### src/rtl/tlc_pkg.sv
// Shared definitions for the traffic light controller: state codes, lamp
// patterns and the state-to-lamp mapping.
package tlc_pkg;

  typedef enum logic [2:0] {
    ST_MAIN_GREEN  = 3'd0,
    ST_MAIN_YELLOW = 3'd1,
    ST_ALL_RED_A   = 3'd2,
    ST_SIDE_GREEN  = 3'd3,
    ST_SIDE_YELLOW = 3'd4,
    ST_ALL_RED_B   = 3'd5,
    ST_PED_WALK    = 3'd6,
    ST_FLASH       = 3'd7
  } tlc_state_e;

  localparam logic [2:0] LAMP_RED = 3'b100;
  localparam logic [2:0] LAMP_YEL = 3'b010;
  localparam logic [2:0] LAMP_GRN = 3'b001;
  localparam logic [2:0] LAMP_OFF = 3'b000;

  // Returns {main_light, side_light, walk}; flash_on selects the lit half of the flash blink.
  function automatic logic [6:0] lamp_map(input logic [2:0] st, input logic flash_on);
    logic [6:0] l;
    case (st)
      3'd0:    l = {LAMP_GRN, LAMP_RED, 1'b0};
      3'd1:    l = {LAMP_YEL, LAMP_RED, 1'b0};
      3'd2:    l = {LAMP_RED, LAMP_RED, 1'b0};
      3'd3:    l = {LAMP_RED, LAMP_GRN, 1'b0};
      3'd4:    l = {LAMP_RED, LAMP_YEL, 1'b0};
      3'd5:    l = {LAMP_RED, LAMP_RED, 1'b0};
      3'd6:    l = {LAMP_RED, LAMP_RED, 1'b1};
      3'd7:    l = flash_on ? {LAMP_YEL, LAMP_YEL, 1'b0} : {LAMP_OFF, LAMP_OFF, 1'b0};
      default: l = {LAMP_RED, LAMP_RED, 1'b0};
    endcase
    return l;
  endfunction

endpackage

### src/rtl/tlc_phase_timer.sv
// Loadable phase down-counter advanced by the 1 Hz tick; it never counts
// below 1, so an unserviced expiry simply holds at 1.
module tlc_phase_timer #(
  parameter int CNT_W   = 8,
  parameter int RST_VAL = 10
) (
  input  logic             clk,
  input  logic             rst,
  input  logic             tick,
  input  logic             load,
  input  logic [CNT_W-1:0] load_val,
  output logic [CNT_W-1:0] count,
  output logic             expire
);

  localparam logic [CNT_W-1:0] ONE = CNT_W'(1);

  logic [CNT_W-1:0] count_r;

  // Phase counter: load on state entry, otherwise decrement on tick down to 1
  always_ff @(posedge clk) begin
    if (rst) begin
      count_r <= CNT_W'(RST_VAL);
    end else if (load) begin
      count_r <= load_val;
    end else if (tick && (count_r > ONE)) begin
      count_r <= count_r - ONE;
    end else begin
      count_r <= count_r;
    end
  end

  assign count  = count_r;
  assign expire = tick && (count_r == ONE);

endmodule

### src/rtl/traffic_light_fsm.sv
// Four-way intersection controller with latched side-road and pedestrian demand.
// Define TLC_FLASH_EN to add the `flash` input and the blinking-yellow FLASH state.
module traffic_light_fsm
  import tlc_pkg::*;
#(
  parameter int MAIN_GREEN_S = 10,
  parameter int SIDE_GREEN_S = 6,
  parameter int YELLOW_S     = 3,
  parameter int ALL_RED_S    = 1,
  parameter int WALK_S       = 5,
  parameter int CNT_W        = 8
) (
  input  logic             clk,
  input  logic             rst,
  input  logic             tick,
  input  logic             side_car,
  input  logic             ped_req,
`ifdef TLC_FLASH_EN
  input  logic             flash,
`endif
  output logic [2:0]       main_light,
  output logic [2:0]       side_light,
  output logic             walk,
  output logic [2:0]       state_code,
  output logic [CNT_W-1:0] time_left
);

  localparam logic [2:0] S_MAIN_GREEN  = ST_MAIN_GREEN;
  localparam logic [2:0] S_MAIN_YELLOW = ST_MAIN_YELLOW;
  localparam logic [2:0] S_ALL_RED_A   = ST_ALL_RED_A;
  localparam logic [2:0] S_SIDE_GREEN  = ST_SIDE_GREEN;
  localparam logic [2:0] S_SIDE_YELLOW = ST_SIDE_YELLOW;
  localparam logic [2:0] S_ALL_RED_B   = ST_ALL_RED_B;
  localparam logic [2:0] S_PED_WALK    = ST_PED_WALK;
`ifdef TLC_FLASH_EN
  localparam logic [2:0] S_FLASH       = ST_FLASH;
`endif

  if (MAIN_GREEN_S < 1 || MAIN_GREEN_S >= (1 << CNT_W) ||
      SIDE_GREEN_S < 1 || SIDE_GREEN_S >= (1 << CNT_W) ||
      YELLOW_S     < 1 || YELLOW_S     >= (1 << CNT_W) ||
      ALL_RED_S    < 1 || ALL_RED_S    >= (1 << CNT_W) ||
      WALK_S       < 1 || WALK_S       >= (1 << CNT_W)) begin : g_bad_duration
    $error("traffic_light_fsm: every phase duration must lie in [1, 2**CNT_W)");
  end

  logic [2:0]       state_r, state_base_s, state_nx_s;
  logic             side_pend_r, ped_pend_r;
  logic             enter_sg_s, enter_pw_s, pend_hold_s, load_s, expire_s;
  logic             flash_ph_nx_s;
  logic [6:0]       lamps_r;
  logic [CNT_W-1:0] count_s;

  function automatic logic [CNT_W-1:0] phase_len(input logic [2:0] st);
    case (st)
      S_MAIN_GREEN:  return CNT_W'(MAIN_GREEN_S);
      S_MAIN_YELLOW: return CNT_W'(YELLOW_S);
      S_ALL_RED_A:   return CNT_W'(ALL_RED_S);
      S_SIDE_GREEN:  return CNT_W'(SIDE_GREEN_S);
      S_SIDE_YELLOW: return CNT_W'(YELLOW_S);
      S_ALL_RED_B:   return CNT_W'(ALL_RED_S);
      S_PED_WALK:    return CNT_W'(WALK_S);
      default:       return CNT_W'(1);
    endcase
  endfunction

  tlc_phase_timer #(.CNT_W(CNT_W), .RST_VAL(MAIN_GREEN_S)) u_timer (
    .clk      (clk),
    .rst      (rst),
    .tick     (tick),
    .load     (load_s),
    .load_val (phase_len(state_nx_s)),
    .count    (count_s),
    .expire   (expire_s)
  );

  // Phase sequencing; an unserviced MAIN_GREEN expiry holds with the timer at 1
  always_comb begin
    state_base_s = state_r;
    case (state_r)
      S_MAIN_GREEN:  if (expire_s && (side_pend_r || ped_pend_r)) state_base_s = S_MAIN_YELLOW;
                     else state_base_s = state_r;
      S_MAIN_YELLOW: if (expire_s) state_base_s = S_ALL_RED_A; else state_base_s = state_r;
      S_ALL_RED_A:   if (expire_s) state_base_s = side_pend_r ? S_SIDE_GREEN : S_PED_WALK;
                     else state_base_s = state_r;
      S_SIDE_GREEN:  if (expire_s) state_base_s = S_SIDE_YELLOW; else state_base_s = state_r;
      S_SIDE_YELLOW: if (expire_s) state_base_s = S_ALL_RED_B; else state_base_s = state_r;
      S_ALL_RED_B:   if (expire_s) state_base_s = ped_pend_r ? S_PED_WALK : S_MAIN_GREEN;
                     else state_base_s = state_r;
      S_PED_WALK:    if (expire_s) state_base_s = S_MAIN_GREEN; else state_base_s = state_r;
`ifdef TLC_FLASH_EN
      // FLASH exits into an all-red clearance before re-deciding on demand
      default:       state_base_s = S_ALL_RED_A;
`else
      default:       state_base_s = S_MAIN_GREEN;
`endif
    endcase
  end

`ifdef TLC_FLASH_EN
  logic flash_ph_r;

  // Flash override, blink phase (lit on entry, toggles per tick) and demand freeze
  always_comb begin
    state_nx_s  = flash ? S_FLASH : state_base_s;
    pend_hold_s = (state_nx_s == S_FLASH);
    if (state_nx_s == S_FLASH) begin
      if (state_r != S_FLASH) flash_ph_nx_s = 1'b1;
      else if (tick)          flash_ph_nx_s = ~flash_ph_r;
      else                    flash_ph_nx_s = flash_ph_r;
    end else begin
      flash_ph_nx_s = 1'b0;
    end
  end

  // Blink phase register
  always_ff @(posedge clk) begin
    if (rst) flash_ph_r <= 1'b0;
    else     flash_ph_r <= flash_ph_nx_s;
  end
`else
  assign state_nx_s    = state_base_s;
  assign pend_hold_s   = 1'b0;
  assign flash_ph_nx_s = 1'b0;
`endif

  assign load_s     = (state_nx_s != state_r);
  assign enter_sg_s = (state_nx_s == S_SIDE_GREEN) && (state_r != S_SIDE_GREEN);
  assign enter_pw_s = (state_nx_s == S_PED_WALK)   && (state_r != S_PED_WALK);

  // State, lamp and demand registers; clearing on service entry beats a new set
  always_ff @(posedge clk) begin
    if (rst) begin
      state_r     <= S_MAIN_GREEN;
      lamps_r     <= lamp_map(S_MAIN_GREEN, 1'b0);
      side_pend_r <= 1'b0;
      ped_pend_r  <= 1'b0;
    end else begin
      state_r <= state_nx_s;
      lamps_r <= lamp_map(state_nx_s, flash_ph_nx_s);
      if (pend_hold_s) begin
        side_pend_r <= side_pend_r;
        ped_pend_r  <= ped_pend_r;
      end else begin
        side_pend_r <= (side_pend_r | side_car) & ~enter_sg_s;
        ped_pend_r  <= (ped_pend_r  | ped_req)  & ~enter_pw_s;
      end
    end
  end

  assign main_light = lamps_r[6:4];
  assign side_light = lamps_r[3:1];
  assign walk       = lamps_r[0];
  assign state_code = state_r;
  assign time_left  = count_s;

endmodule

### config.mk
export PLATFORM = asap7
export DESIGN_NAME = traffic_light_fsm
export DESIGN_NICKNAME = d
export VERILOG_FILES = /design/src/rtl/tlc_pkg.sv /design/src/rtl/tlc_phase_timer.sv /design/src/rtl/traffic_light_fsm.sv
export SDC_FILE = /design/constraint.sdc
export NUM_CORES = 1
export LEC_CHECK = 0
export BUFFER_PORTS_ARGS = -buffer_cell BUFx2_ASAP7_75t_R
export CORE_MARGIN = 1
export CORE_UTILIZATION = 45
export CORNER = TC
export DETAILED_ROUTE_END_ITERATION = 10
export PLACE_DENSITY = 0.69
export SETUP_SLACK_MARGIN = 15.0
export SYNTH_ARGS = -nofsm -noshare
export SYNTH_HDL_FRONTEND = slang
export SYNTH_SLANG_ARGS = --single-unit
export TNS_END_PERCENT = 30
### constraint.sdc
# times in ps, capacitances in fF
create_clock -name clk -period 330 [get_ports clk]
set_input_delay 16.5 -clock clk [delete_from_list [all_inputs] [get_ports clk]]
set_output_delay 16.5 -clock clk [all_outputs]
set_load 5 [all_outputs]
# Yosys cells after proc, flatten, opt, wreduce, memory -nomap -nowiden
# Index checks and enable logic that the tools add are counted.
# totals
input_bits	5
word_cells	55
register_bits	20
# op_classes
n_bitwise	6
muxes	14
n_addsub	1
n_reduce_logical	11
n_eq_ne	17
magnitude_cmp	1
# ops
cell	count
$pmux W7 S7	1
$mux W3	9
$eq A3 B3 Y1 const B	7
$pmux W3 S7	1
$mux W8	2
$pmux W4 S4	1
$eq A3 B2 Y1 const B	4
$eq A8 B1 Y1 const B	1
$gt A8 B1 Y1 const B	1
$sub A8 B1 Y8 const B	1
$eq A3 B1 Y1 const B	2
$logic_not A3 Y1	2
$logic_and A1 B1 Y1	5
$reduce_or A2 Y1	2
$ne A3 B2 Y1 const B	1
$ne A3 B3 Y1	1
$ne A3 B3 Y1 const B	1
$and A1 B1 Y1	2
$not A1 Y1	2
$or A1 B1 Y1	2
$reduce_bool A2 Y1	1
$logic_or A1 B1 Y1	1

# Logic depth before layout (Yosys ltp)
# Gate-level depths: netlist (run 1).
# depth
depth_word	9
ltp_mapped	8
depth_no_buf	7

# Modules after synthesis
# A second synthesis (run 1) with hierarchy kept.
# unflattened
hier_cells	145
hier_area_um2	18.283
# by_module_without_submodules
mod	area_each_um2	instances	seq_area_each_um2	cells_each
traffic_light_fsm	10.133	1	3.499	78
tlc_phase_timer	8.150	1	2.333	67

# Least setup slack after synthesis (run 1)
# No wires, ideal clock.
# synth_timing
kind	flip-flop to flip-flop
from	register u_timer.count_r[6], in the netlist u_timer.count[6]
to	register u_timer.count_r[0], in the netlist u_timer.count[0]
setup_ps	20.2
n_path_buf	0
arrival_time_ps	308.4
slack_ps	1.4
path_stages_with_launch	8
period_less_slack_ps	328.6
path_cell_list	DFFHQNx1 -> INVx1 -> OR5x1 -> OA211x2 -> AO221x2 -> NAND2x2 -> OA21x2 -> OA211x2
# synth_between
elab_chain_cells	9
word_cells_on_any_way	23
# synth_lines
element	line_no	source
start: declaration	tlc_phase_timer.sv:18	logic [CNT_W-1:0] count_r;
start signal: assignment	tlc_phase_timer.sv:23	count_r <= CNT_W'(RST_VAL);
start signal: assignment	tlc_phase_timer.sv:25	count_r <= load_val;
start signal: assignment	tlc_phase_timer.sv:27	count_r <= count_r - ONE;
$eq A8 B1 Y1	tlc_phase_timer.sv:34	assign expire = tick && (count_r == ONE);
$logic_and A1 B1 Y1	tlc_phase_timer.sv:34	
$logic_and A1 B1 Y1	traffic_light_fsm.sv:81	S_MAIN_GREEN: if (expire_s && (side_pend_r || ped_pend_r)) state_base_s = S_MAIN_YELLOW;
$mux W3	traffic_light_fsm.sv:81	
$pmux W3 S7	traffic_light_fsm.sv:80	case (state_r)
$eq A3 B3 Y1 or $eq A3 B1 Y1 (tied branches)	traffic_light_fsm.sv:55	case (st)
$reduce_or A2 Y1 (no line)	--	
$pmux W4 S4	traffic_light_fsm.sv:55	
$mux W8	tlc_phase_timer.sv:24	end else if (load) begin
# Several ways; a longest one is shown, not always the timed one.
# A chain may end at the register's enable or synchronous reset.

# Final worst setup path (run 1)
# layout_timing
from	register u_timer.count_r[1], in the netlist u_timer.count[1]
to	register u_timer.count_r[0], in the netlist u_timer.count[0]
# The elaborated chain is that of the path after synthesis.

==> metrics.cfg, run 1 <==
[critical_path]
crit_family=compound AO/OA/AOI/OAI gates
worstPathMaxFanout=5
cp-endpoint=u_timer.count[0]
critical_path.startpoint=u_timer.count[1]
path_class=reg2reg
path_buf_inv=0
start_kind=flip-flop
worst_path_most_repeated_cell=OA211x2
r2r_cells=7
cp-end-kind=flip-flop
reg2reg_from=u_timer.count[1]
crit_required_ps=367
r2r_setup_slack_ps=21
cp_num_cells=7
cp.arrival_ps=346
cp_slowest_cell=DFFHQNx1
r2r_end=u_timer.count[0]
max_stage_delay_ps=65
worstPathCellList=NAND3x1, OR5x1, OA211x2, AO221x2, NAND2x2, OA21x2, OA211x2

[cts]
cts_buffer_depth=2
clk_pin_slew_worst_paths_ps=38
cts_tree=done
cts-resized-gates=0
root_buffer=BUFx2
insertion_delay_ps=49
cts.sinks=20
cts_buffers=3
htree_levels=1

[finish]
area_delta_synth_final_pct=25.86
mostFrequentLayoutCells=BUFx2, INVx1, DFFHQNx1
layout.nets=175
finalNonFillerCells=211
drive_above_1_share_pct=47.34
register_area_um2=5.832
diodes=0
fillers=183
multiInputGateArea_um2=8.704
final_common_cell=BUFx2
final_cell_area_um2=20.15

[power_and_ir_drop]
p_leak_uw=0.02037
peakVddDrop_v=0.003463
power_density_nw_per_um2=6680

[placement]
dpl.cell_count=197
place_area_um2=19.01
place.gp.congestion=0.4730
portBuffers=22
dpl.hpwl_um=227.1
place_ws_ps=13.42

[detailed_routing]
drtIter0Drc=16
ant_nets=0
first_pass_iters=3
drc=0
wl_per_cell_um=1.379
routed_via_density=5.711
drt_wl_total_um=291
num_vias=1205

[die]
core-area_um2=33.37
dieArea_um2=63.43
io_pins=23
num_rows=21
die_h_um=7.964
initial_core_util_pct=47.97
die_w_um=7.964

[sta]
final_hold_viol_count=0
slew_headroom_pct=76.14
setup_viol=0
timing.final.ws_setup_ps=20.92
fmax_mhz=3235
fin_skew_ps=4.882
fin_setup_tns_ps=0
timing.final.crit_share_pct=93.66
hold_slack_ps=1.221
slew_viol_final=0
rsz0062_at_grt=false
worst_pin_slew_ps=76.36
period_needed_ps=309.1

[yosys]
syn_nets=136
synthArstFlopShare_pct=0
ys.flop_type=DFFHQNx1
synth-seq-cells=20
synth_warnings=1
syn_inst=131
syn_area_um2=16.01
ys_seq_area_share_pct=36.43
postSynthAreaPerCell_um2=0.1222
post_synth_num_cell_types=29

[hold_path]
hp-class=in2reg

[global_routing]
grt_use_m2_pct=13.28
grt_usage_pct=6.008
top_usage_layer=M2
grt_pass1_wl_um=474
grt_pass1_vias=1130
m4_usage_pct=2.391
grt_max_degree=13
use_m3_pct=11.71
grt-ovfl-total=0

[job]
drv_cap=0

[status]
status=complete, no violations

==> kinds of logic (layout without fill, tap and decap cells) <==
kind of cell / count (synthesis) / count (layout) / synth area share, %
xor+xnor: 4 / 4 / 4.007
simple gates: 48 / 48 / 28.32
flops: 20 / 20 / 36.43
compound gates: 30 / 30 / 22.04
buf+inv: 29 / 67 / 9.199
==> worst min-delay path, stage by stage <==
cell and delay, ps:
BUFx2 15, INVx1 6, AO221x1 25, INVx1 8
==> per-layer routing <==
layer,wire length (µm),part of all wire (%)
M5,12,4.1
M6,0,0
M3,134,46
M7,0,0
M4,28,9.6
M2,115,40
==> power breakdown <==
group | total [µW] | internal (µW) | switching [µW]
registers | 75.2 | 73.5 | 1.67
logic | 25.3 | 13.1 | 12.2
clock network | 34.2 | 10.7 | 23.5
total | 135 | 97.3 | 37.3
==> metrics by stage <==
stage	power [µW]	utilization, %
floorplan	96.73	-
global placement	102.3	56.97
detailed placement	102.3	56.97
CTS	134.1	58.80
global route	137.6	60.38
finish	134.6	60.38
==> cells in the mapped netlist (2+ instances only) <==
library cell   n  area, µm²
DFFHQNx1      20      5.832
AO21x1         8     0.6998
NAND3x1        2     0.3208
NOR2x1         3     0.2624
OA21x2         8     0.8165
BUFx2          3     0.2187
NAND2x1        8     0.6998
XNOR2x2        4     0.6415
AND3x1        10     0.8748
INVx1         24      1.050
AND4x1         3     0.3062
OR3x1          4     0.3499
OA211x2        5     0.5832
AND2x2        14      1.225
==> registers in the layout, indices dropped and copies added (netlist names) <==
register and cells:
state_code 3, ped_pend_r 1, u_timer.count 8, side_pend_r 1, lamps_r 7
==> cell type report <==
cell class | instances | area share (%)
repair buffers | 38 | 14.76
multi-input cells | 82 | 43.20
inverters | 25 | 5.572
clock inverters | 1 | 0.3618
flip-flops and latches | 20 | 28.94
clock buffers | 3 | 1.085
well taps | 42 | 6.078
==> worst min-delay path by stage <==
stage / endpoint / start / depth (start not counted) / slack, ps
2_1_floorplan: lamps_r[4] / rst / 1 / 22
5_1_grt: ped_pend_r / ped_req / 4 / 2
3_3_place_gp: lamps_r[4] / rst / 2 / 48
4_1_cts: ped_pend_r / ped_req / 4 / 2
3_5_place_dp: u_timer.count[3] / rst / 2 / 47
6_report: ped_pend_r / ped_req / 4 / 1
==> what timing repair did <==
action	4_1_cts	5_1_grt
setup buffers	2	6
pin swaps	1	5
setup endpoints to repair	1	3
hold endpoints to repair	5	0
hold buffers	2	0
(Power assumes the default switching activity.)
==> run 2: changes to the inputs <==
--- a/config.mk
+++ b/config.mk
@@ -8,2 +8,3 @@
 export BUFFER_PORTS_ARGS = -buffer_cell BUFx2_ASAP7_75t_R
+export CORE_ASPECT_RATIO = 2
 export CORE_MARGIN = 1
==> constraint.sdc (replaced) <==
# times in ps, capacitances in fF
create_clock -name clk -period 330 [get_ports clk]
set_input_delay 49.5 -clock clk [delete_from_list [all_inputs] [get_ports clk]]
set_output_delay 49.5 -clock clk [all_outputs]
set_load 5 [all_outputs]
==> run 2 against run 1 <==
Against the previous run:
- design area up 1.2%
- combinational power down 4%
- clock-buffer cell count unchanged
- critical path depth up 1
- sequential power about the same
- clock power about the same
- power down 0.68%
- die area up 2.3%
- final cell count up 6.6%
- sequential share of layout area down 0.33 points
- largest power group unchanged
==> metrics.cfg, run 2 (synthesized netlist as in run 1, its figures left out) <==
[critical_path]
max_stage_delay_ps=65  ; about the same
reg2reg_from=u_timer.count[3]
worstPathMaxFanout=4  ; -1
worstPathCellList=BUFx3, AND4x2, AND2x2, AND3x2, AOI221x1, NAND2x1, OA21x2, OA211x2
cp_slowest_cell=DFFHQNx1
path_buf_inv=1  ; +1
r2r_cells=8  ; +1
r2r_setup_slack_ps=19  ; about the same
cp-end-kind=flip-flop
r2r_end=u_timer.count[0]
cp-endpoint=u_timer.count[0]
crit_family=simple AND/OR/NAND/NOR gates
path_class=reg2reg
start_kind=flip-flop
crit_required_ps=366  ; about the same
critical_path.startpoint=u_timer.count[3]
cp_num_cells=8  ; +1
cp.arrival_ps=347  ; about the same

[die]
die_w_um=6.217  ; -22%
dieArea_um2=64.87  ; +2.3%
io_pins=23  ; unchanged
num_rows=30  ; +43%
initial_core_util_pct=47.53  ; -0.44 points
die_h_um=10.43  ; +31%
core-area_um2=33.68  ; +0.92%

[sta]
timing.final.ws_setup_ps=19.49  ; -1.424 ps
slew_viol_final=0  ; unchanged
slew_headroom_pct=75.30  ; -0.83 points
hold_slack_ps=23.61  ; +22.39 ps
period_needed_ps=310.5  ; +1.424 ps
final_hold_viol_count=0  ; unchanged
fmax_mhz=3221  ; -0.46%
timing.final.crit_share_pct=94.09  ; +0.43 points
setup_viol=0  ; unchanged
fin_setup_tns_ps=0  ; unchanged
worst_pin_slew_ps=79.03  ; +2.669 ps
rsz0062_at_grt=true
fin_skew_ps=3.896  ; -0.9862 ps

[finish]
finalNonFillerCells=225  ; +6.6%
area_delta_synth_final_pct=27.32
largest_reg_flops=8  ; unchanged
final_cell_area_um2=20.38  ; +1.2%
final_common_cell=BUFx2
mostFrequentLayoutCells=BUFx2, INVx1, DFFHQNx1
fillers=199  ; +8.7%
drive_above_1_share_pct=47.27  ; -0.065 points
diodes=0  ; unchanged
layout.nets=171  ; -2.3%

[detailed_routing]
wl_per_cell_um=1.298  ; -5.9%
drc=0  ; unchanged
drtIter0Drc=19  ; +3
num_vias=1164  ; -3.4%
ant_nets=0  ; unchanged
drt_wl_total_um=292  ; +0.34%
routed_via_density=5.173  ; -9.4%
first_pass_iters=2  ; -1

[global_routing]
grt_pass1_wl_um=479  ; +1.1%
grt-ovfl-total=0  ; unchanged
grt_usage_pct=5.925  ; -0.083 points
grt_pass1_vias=1125  ; -0.44%
grt_max_degree=13  ; unchanged

[power_and_ir_drop]
swShare_pct=27.68  ; -0.030 points
p_int_uw=96.66  ; -0.64%
peakVddDrop_v=0.002942  ; -15%
p_leak_uw=0.01990  ; -2.3%
pwr-share-clk_pct=25.5  ; about the same
comb_power_share_pct=18.2  ; -0.6 points
power_density_nw_per_um2=6559  ; -1.8%
switchingPower_uw=37.01  ; -0.79%
seq_power_share_pct=56.3  ; +0.5 points

[job]
drv_cap=0  ; unchanged

[placement]
dpl.cell_count=216  ; +9.6%
portBuffers=22  ; unchanged
place.gp.congestion=0.5213  ; +10%
place_ws_ps=11.41  ; -2.017 ps
dpl.hpwl_um=244.3  ; +7.6%
place_area_um2=19.62  ; +3.2%

[cts]
insertion_delay_ps=48  ; about the same
cts_buffer_depth=2  ; unchanged
cts_tree=done
cts.sinks=20  ; unchanged
postCtsHoldBufs=0  ; -2
clk_pin_slew_worst_paths_ps=36  ; -2 ps
htree_levels=1  ; unchanged
cts_buffers=3  ; unchanged
root_buffer=BUFx2

[hold_path]
hp-class=in2reg
whs_path_depth=2  ; -2

[status]
status=complete, no violations

[run 2: cell types whose count changed in the layout (fill, tap and decap cells not counted), sizes merged]
cell and change:
BUF -4
[run 2: timing repair]
action	in CTS	in global routing
setup buffers	3	2
gates resized for setup	0	2
pin swaps	1	2
cloned	0	0
setup endpoints to repair	1	2
[run 2: power by group through the flow]
| stage | clock network, µW | registers [µW] | logic, µW |
|---|---|---|---|
| 6_report | 34.1 | 75.2 | 24.4 |
| 2_1_floorplan | 0 | 78.8 | 17.9 |
| 3_5_place_dp | 0 | 78.5 | 24.1 |
| 4_1_cts | 34.0 | 75.3 | 24.3 |
| 3_3_place_gp | 0 | 78.5 | 24.1 |
| 5_1_grt | 36.2 | 75.3 | 25.3 |
[run 2: how the worst min path moves through the flow]
stage / end / startpoint
floorplan: lamps_r[4] / rst
global placement: u_timer.count[7] / u_timer.count[7]
detailed placement: u_timer.count[7] / u_timer.count[7]
CTS: lamps_r[4] / rst
global route: lamps_r[4] / rst
finish: lamps_r[4] / rst
[run 2: cell type report]
class                   instances  area [µm²]  share of cell area [%]
clock inverters                 1     0.07290                  0.3577
multi-input cells              82       8.733                   42.85
clock buffers                   3      0.2187                   1.073
well taps                      60       1.750                   8.584
inverters                      25       1.123                   5.508
repair buffers                 34       2.654                   13.02
flip-flops and latches         20       5.832                   28.61
[run 2: routing by layer]
layer	routed length (µm)	share of wire, %	global-route usage [%]	vias to the layer above
M4	25	8.6	2.361	14
M3	172	59	13.89	55
M7	0	0	0	-
M2	82	28	9.332	594
M5	12	4.1	2.583	0
M6	0	0	0	0
M1	-	-	-	501
[run 2: through the flow]
stage	utilization, %	total power [µW]
final	60.52	133.7
after global routing	60.52	136.8
after CTS	59.91	133.5
after detailed placement	58.27	102.6
after global placement	58.27	102.6
after floorplan	-	96.73
==> run 3: changes to the inputs <==
Settings changed: RECOVER_POWER set to 25.
==> run 3 against run 2 <==
Against the previous run:
- clock power barely moved
- clock skew unchanged
- combinational power about the same
- register-to-register slack worse by 3 ps
- via count unchanged
- largest cell class unchanged
- first-iteration DRC count unchanged
- power hardly changed
- critical path depth unchanged
==> metrics.cfg, run 3 (synthesized netlist as in run 1, its figures left out) <==
[detailed_routing]
routed_via_density=5.173  ; unchanged
wl_m3_um=172  ; unchanged
ant_nets=0  ; unchanged
drc=0  ; unchanged
wl_m2_um=82  ; unchanged
wl_per_cell_um=1.298  ; unchanged
wl_m4_um=25  ; unchanged
num_vias=1164  ; unchanged
drt_wl_total_um=292  ; unchanged
drtIter0Drc=19  ; unchanged
first_pass_iters=2  ; unchanged

[die]
num_rows=30  ; unchanged
dieArea_um2=64.87  ; unchanged
die_h_um=10.43  ; unchanged
io_pins=23  ; unchanged
die_w_um=6.217  ; unchanged
core-area_um2=33.68  ; unchanged
initial_core_util_pct=47.53  ; unchanged

[finish]
drive_above_1_share_pct=47.27  ; unchanged
area_delta_synth_final_pct=27.23  ; about the same
register_area_um2=5.832  ; unchanged
multiInputGateArea_um2=8.733  ; unchanged
fin_util_pct=60.48  ; about the same
largest_reg_flops=8  ; unchanged
diodes=0  ; unchanged
finalNonFillerCells=225  ; unchanged
final_common_cell=BUFx2
mostFrequentLayoutCells=BUFx2, INVx1, DFFHQNx1
layout.nets=171  ; unchanged
final_cell_area_um2=20.37  ; about the same
fillers=200  ; +0.50%

[sta]
slew_viol_final=0  ; unchanged
setup_viol=0  ; unchanged
rsz0062_at_grt=true
slew_headroom_pct=75.30  ; unchanged
fmax_mhz=3190  ; -0.94%
final_hold_viol_count=0  ; unchanged
fin_setup_tns_ps=0  ; unchanged
worst_pin_slew_ps=79.03  ; unchanged
fin_skew_ps=3.896  ; unchanged
timing.final.crit_share_pct=94.98  ; +0.89 points
period_needed_ps=313.4  ; +2.931 ps

[cts]
clk_pin_slew_worst_paths_ps=36  ; about the same
root_buffer=BUFx2
cts_buffer_depth=2  ; unchanged
cts_buffers=3  ; unchanged
cts_tree=done
insertion_delay_ps=48  ; about the same
cts.sinks=20  ; unchanged
htree_levels=1  ; unchanged

[critical_path]
cp-endpoint=u_timer.count[0]
cp-end-kind=flip-flop
r2r_setup_slack_ps=17  ; -3 ps
critical_path.startpoint=u_timer.count[3]
r2r_cells=8  ; unchanged
start_kind=flip-flop
path_class=reg2reg
worstPathMaxFanout=4  ; unchanged
r2r_end=u_timer.count[0]
crit_required_ps=366  ; about the same
cp.arrival_ps=350  ; +3 ps
reg2reg_from=u_timer.count[3]

[hold_path]
hp-class=in2reg
min_from=rst
whs_path_depth=2  ; unchanged

[global_routing]
grt_usage_pct=5.925  ; unchanged
grt_pass1_vias=1125  ; unchanged
grt_pass1_wl_um=479  ; unchanged
grt_max_degree=13  ; unchanged
grt-ovfl-total=0  ; unchanged

[power_and_ir_drop]
p_leak_uw=0.01984  ; -0.30%
peakVddDrop_v=0.002942  ; about the same
power_density_nw_per_um2=6559  ; about the same

[placement]
place.gp.congestion=0.5213  ; unchanged
portBuffers=22  ; unchanged
place_area_um2=19.62  ; unchanged
dpl.cell_count=216  ; unchanged
dpl.hpwl_um=244.3  ; unchanged

[job]
drv_cap=0  ; unchanged

[status]
status=complete, no violations

-- run 3: changes by cell type in the layout (fill, tap and decap cells not counted) --
cell,before,now
BUFx3,12,11
BUFx2,25,26
-- run 3: through the flow --
| stage | hold slack [ps] | total power [µW] | setup WS [ps] |
|---|---|---|---|
| 2_1_floorplan | 55.23 | 96.73 | 12.18 |
| 3_3_place_gp | 70.62 | 102.6 | 14.63 |
| 3_5_place_dp | 74.05 | 102.6 | 11.41 |
| 4_1_cts | 23.83 | 133.5 | 19.36 |
| 5_1_grt | 22.89 | 136.7 | 10.39 |
| 6_report | 23.61 | 133.6 | 16.56 |
-- run 3: area by class of cell --
| cell class | count | area share (%) |
|---|---|---|
| clock buffers | 3 | 1.074 |
| inverters | 25 | 5.512 |
| repair buffers | 34 | 12.96 |
| well taps | 60 | 8.590 |
| multi-input cells | 82 | 42.88 |
| clock inverters | 1 | 0.3579 |
| flip-flops and latches | 20 | 28.63 |
-- run 3: what timing repair did --
item,4_1_cts,5_1_grt
pin swaps,1,2
resized for setup,0,2
hold buffers,0,0
endpoints found under the setup margin,1,2
setup buffers,3,2
gates cloned,0,0
-- run 3: power breakdown --
| part | leakage, µW | internal, µW | total [µW] | switching (µW) |
|---|---|---|---|---|
| clock | 0.000281 | 10.7 | 34.1 | 23.4 |
| sequential | 0.00440 | 73.5 | 75.2 | 1.71 |
| combinational | 0.0152 | 12.4 | 24.3 | 11.9 |
| total | 0.0198 | 96.6 | 134 | 37.0 |
-- run 3: worst min path at each step --
stage,slack (ps),end
floorplan,55,lamps_r[4]
global placement,71,u_timer.count[7]
detailed placement,74,u_timer.count[7]
CTS,24,lamps_r[4]
global route,23,lamps_r[4]
finish,24,lamps_r[4]
-- run 3: routing by layer --
layer  up-vias  track usage [%]  share of wire (%)
M3          55            13.89                 59
M2         594            9.332                 28
M6           0                0                  0
M1         501                -                  -
M4          14            2.361                8.6
M5           0            2.583                4.1
M7           -                0                  0
-- run 3: critical path: stages (launching register included) --
cell	delay, ps
DFFHQNx1	64
BUFx2	29
AND4x2	42
AND2x2	25
AND3x2	34
AOI221x1	28
NAND2x1	29
OA21x2	27
OA211x2	25
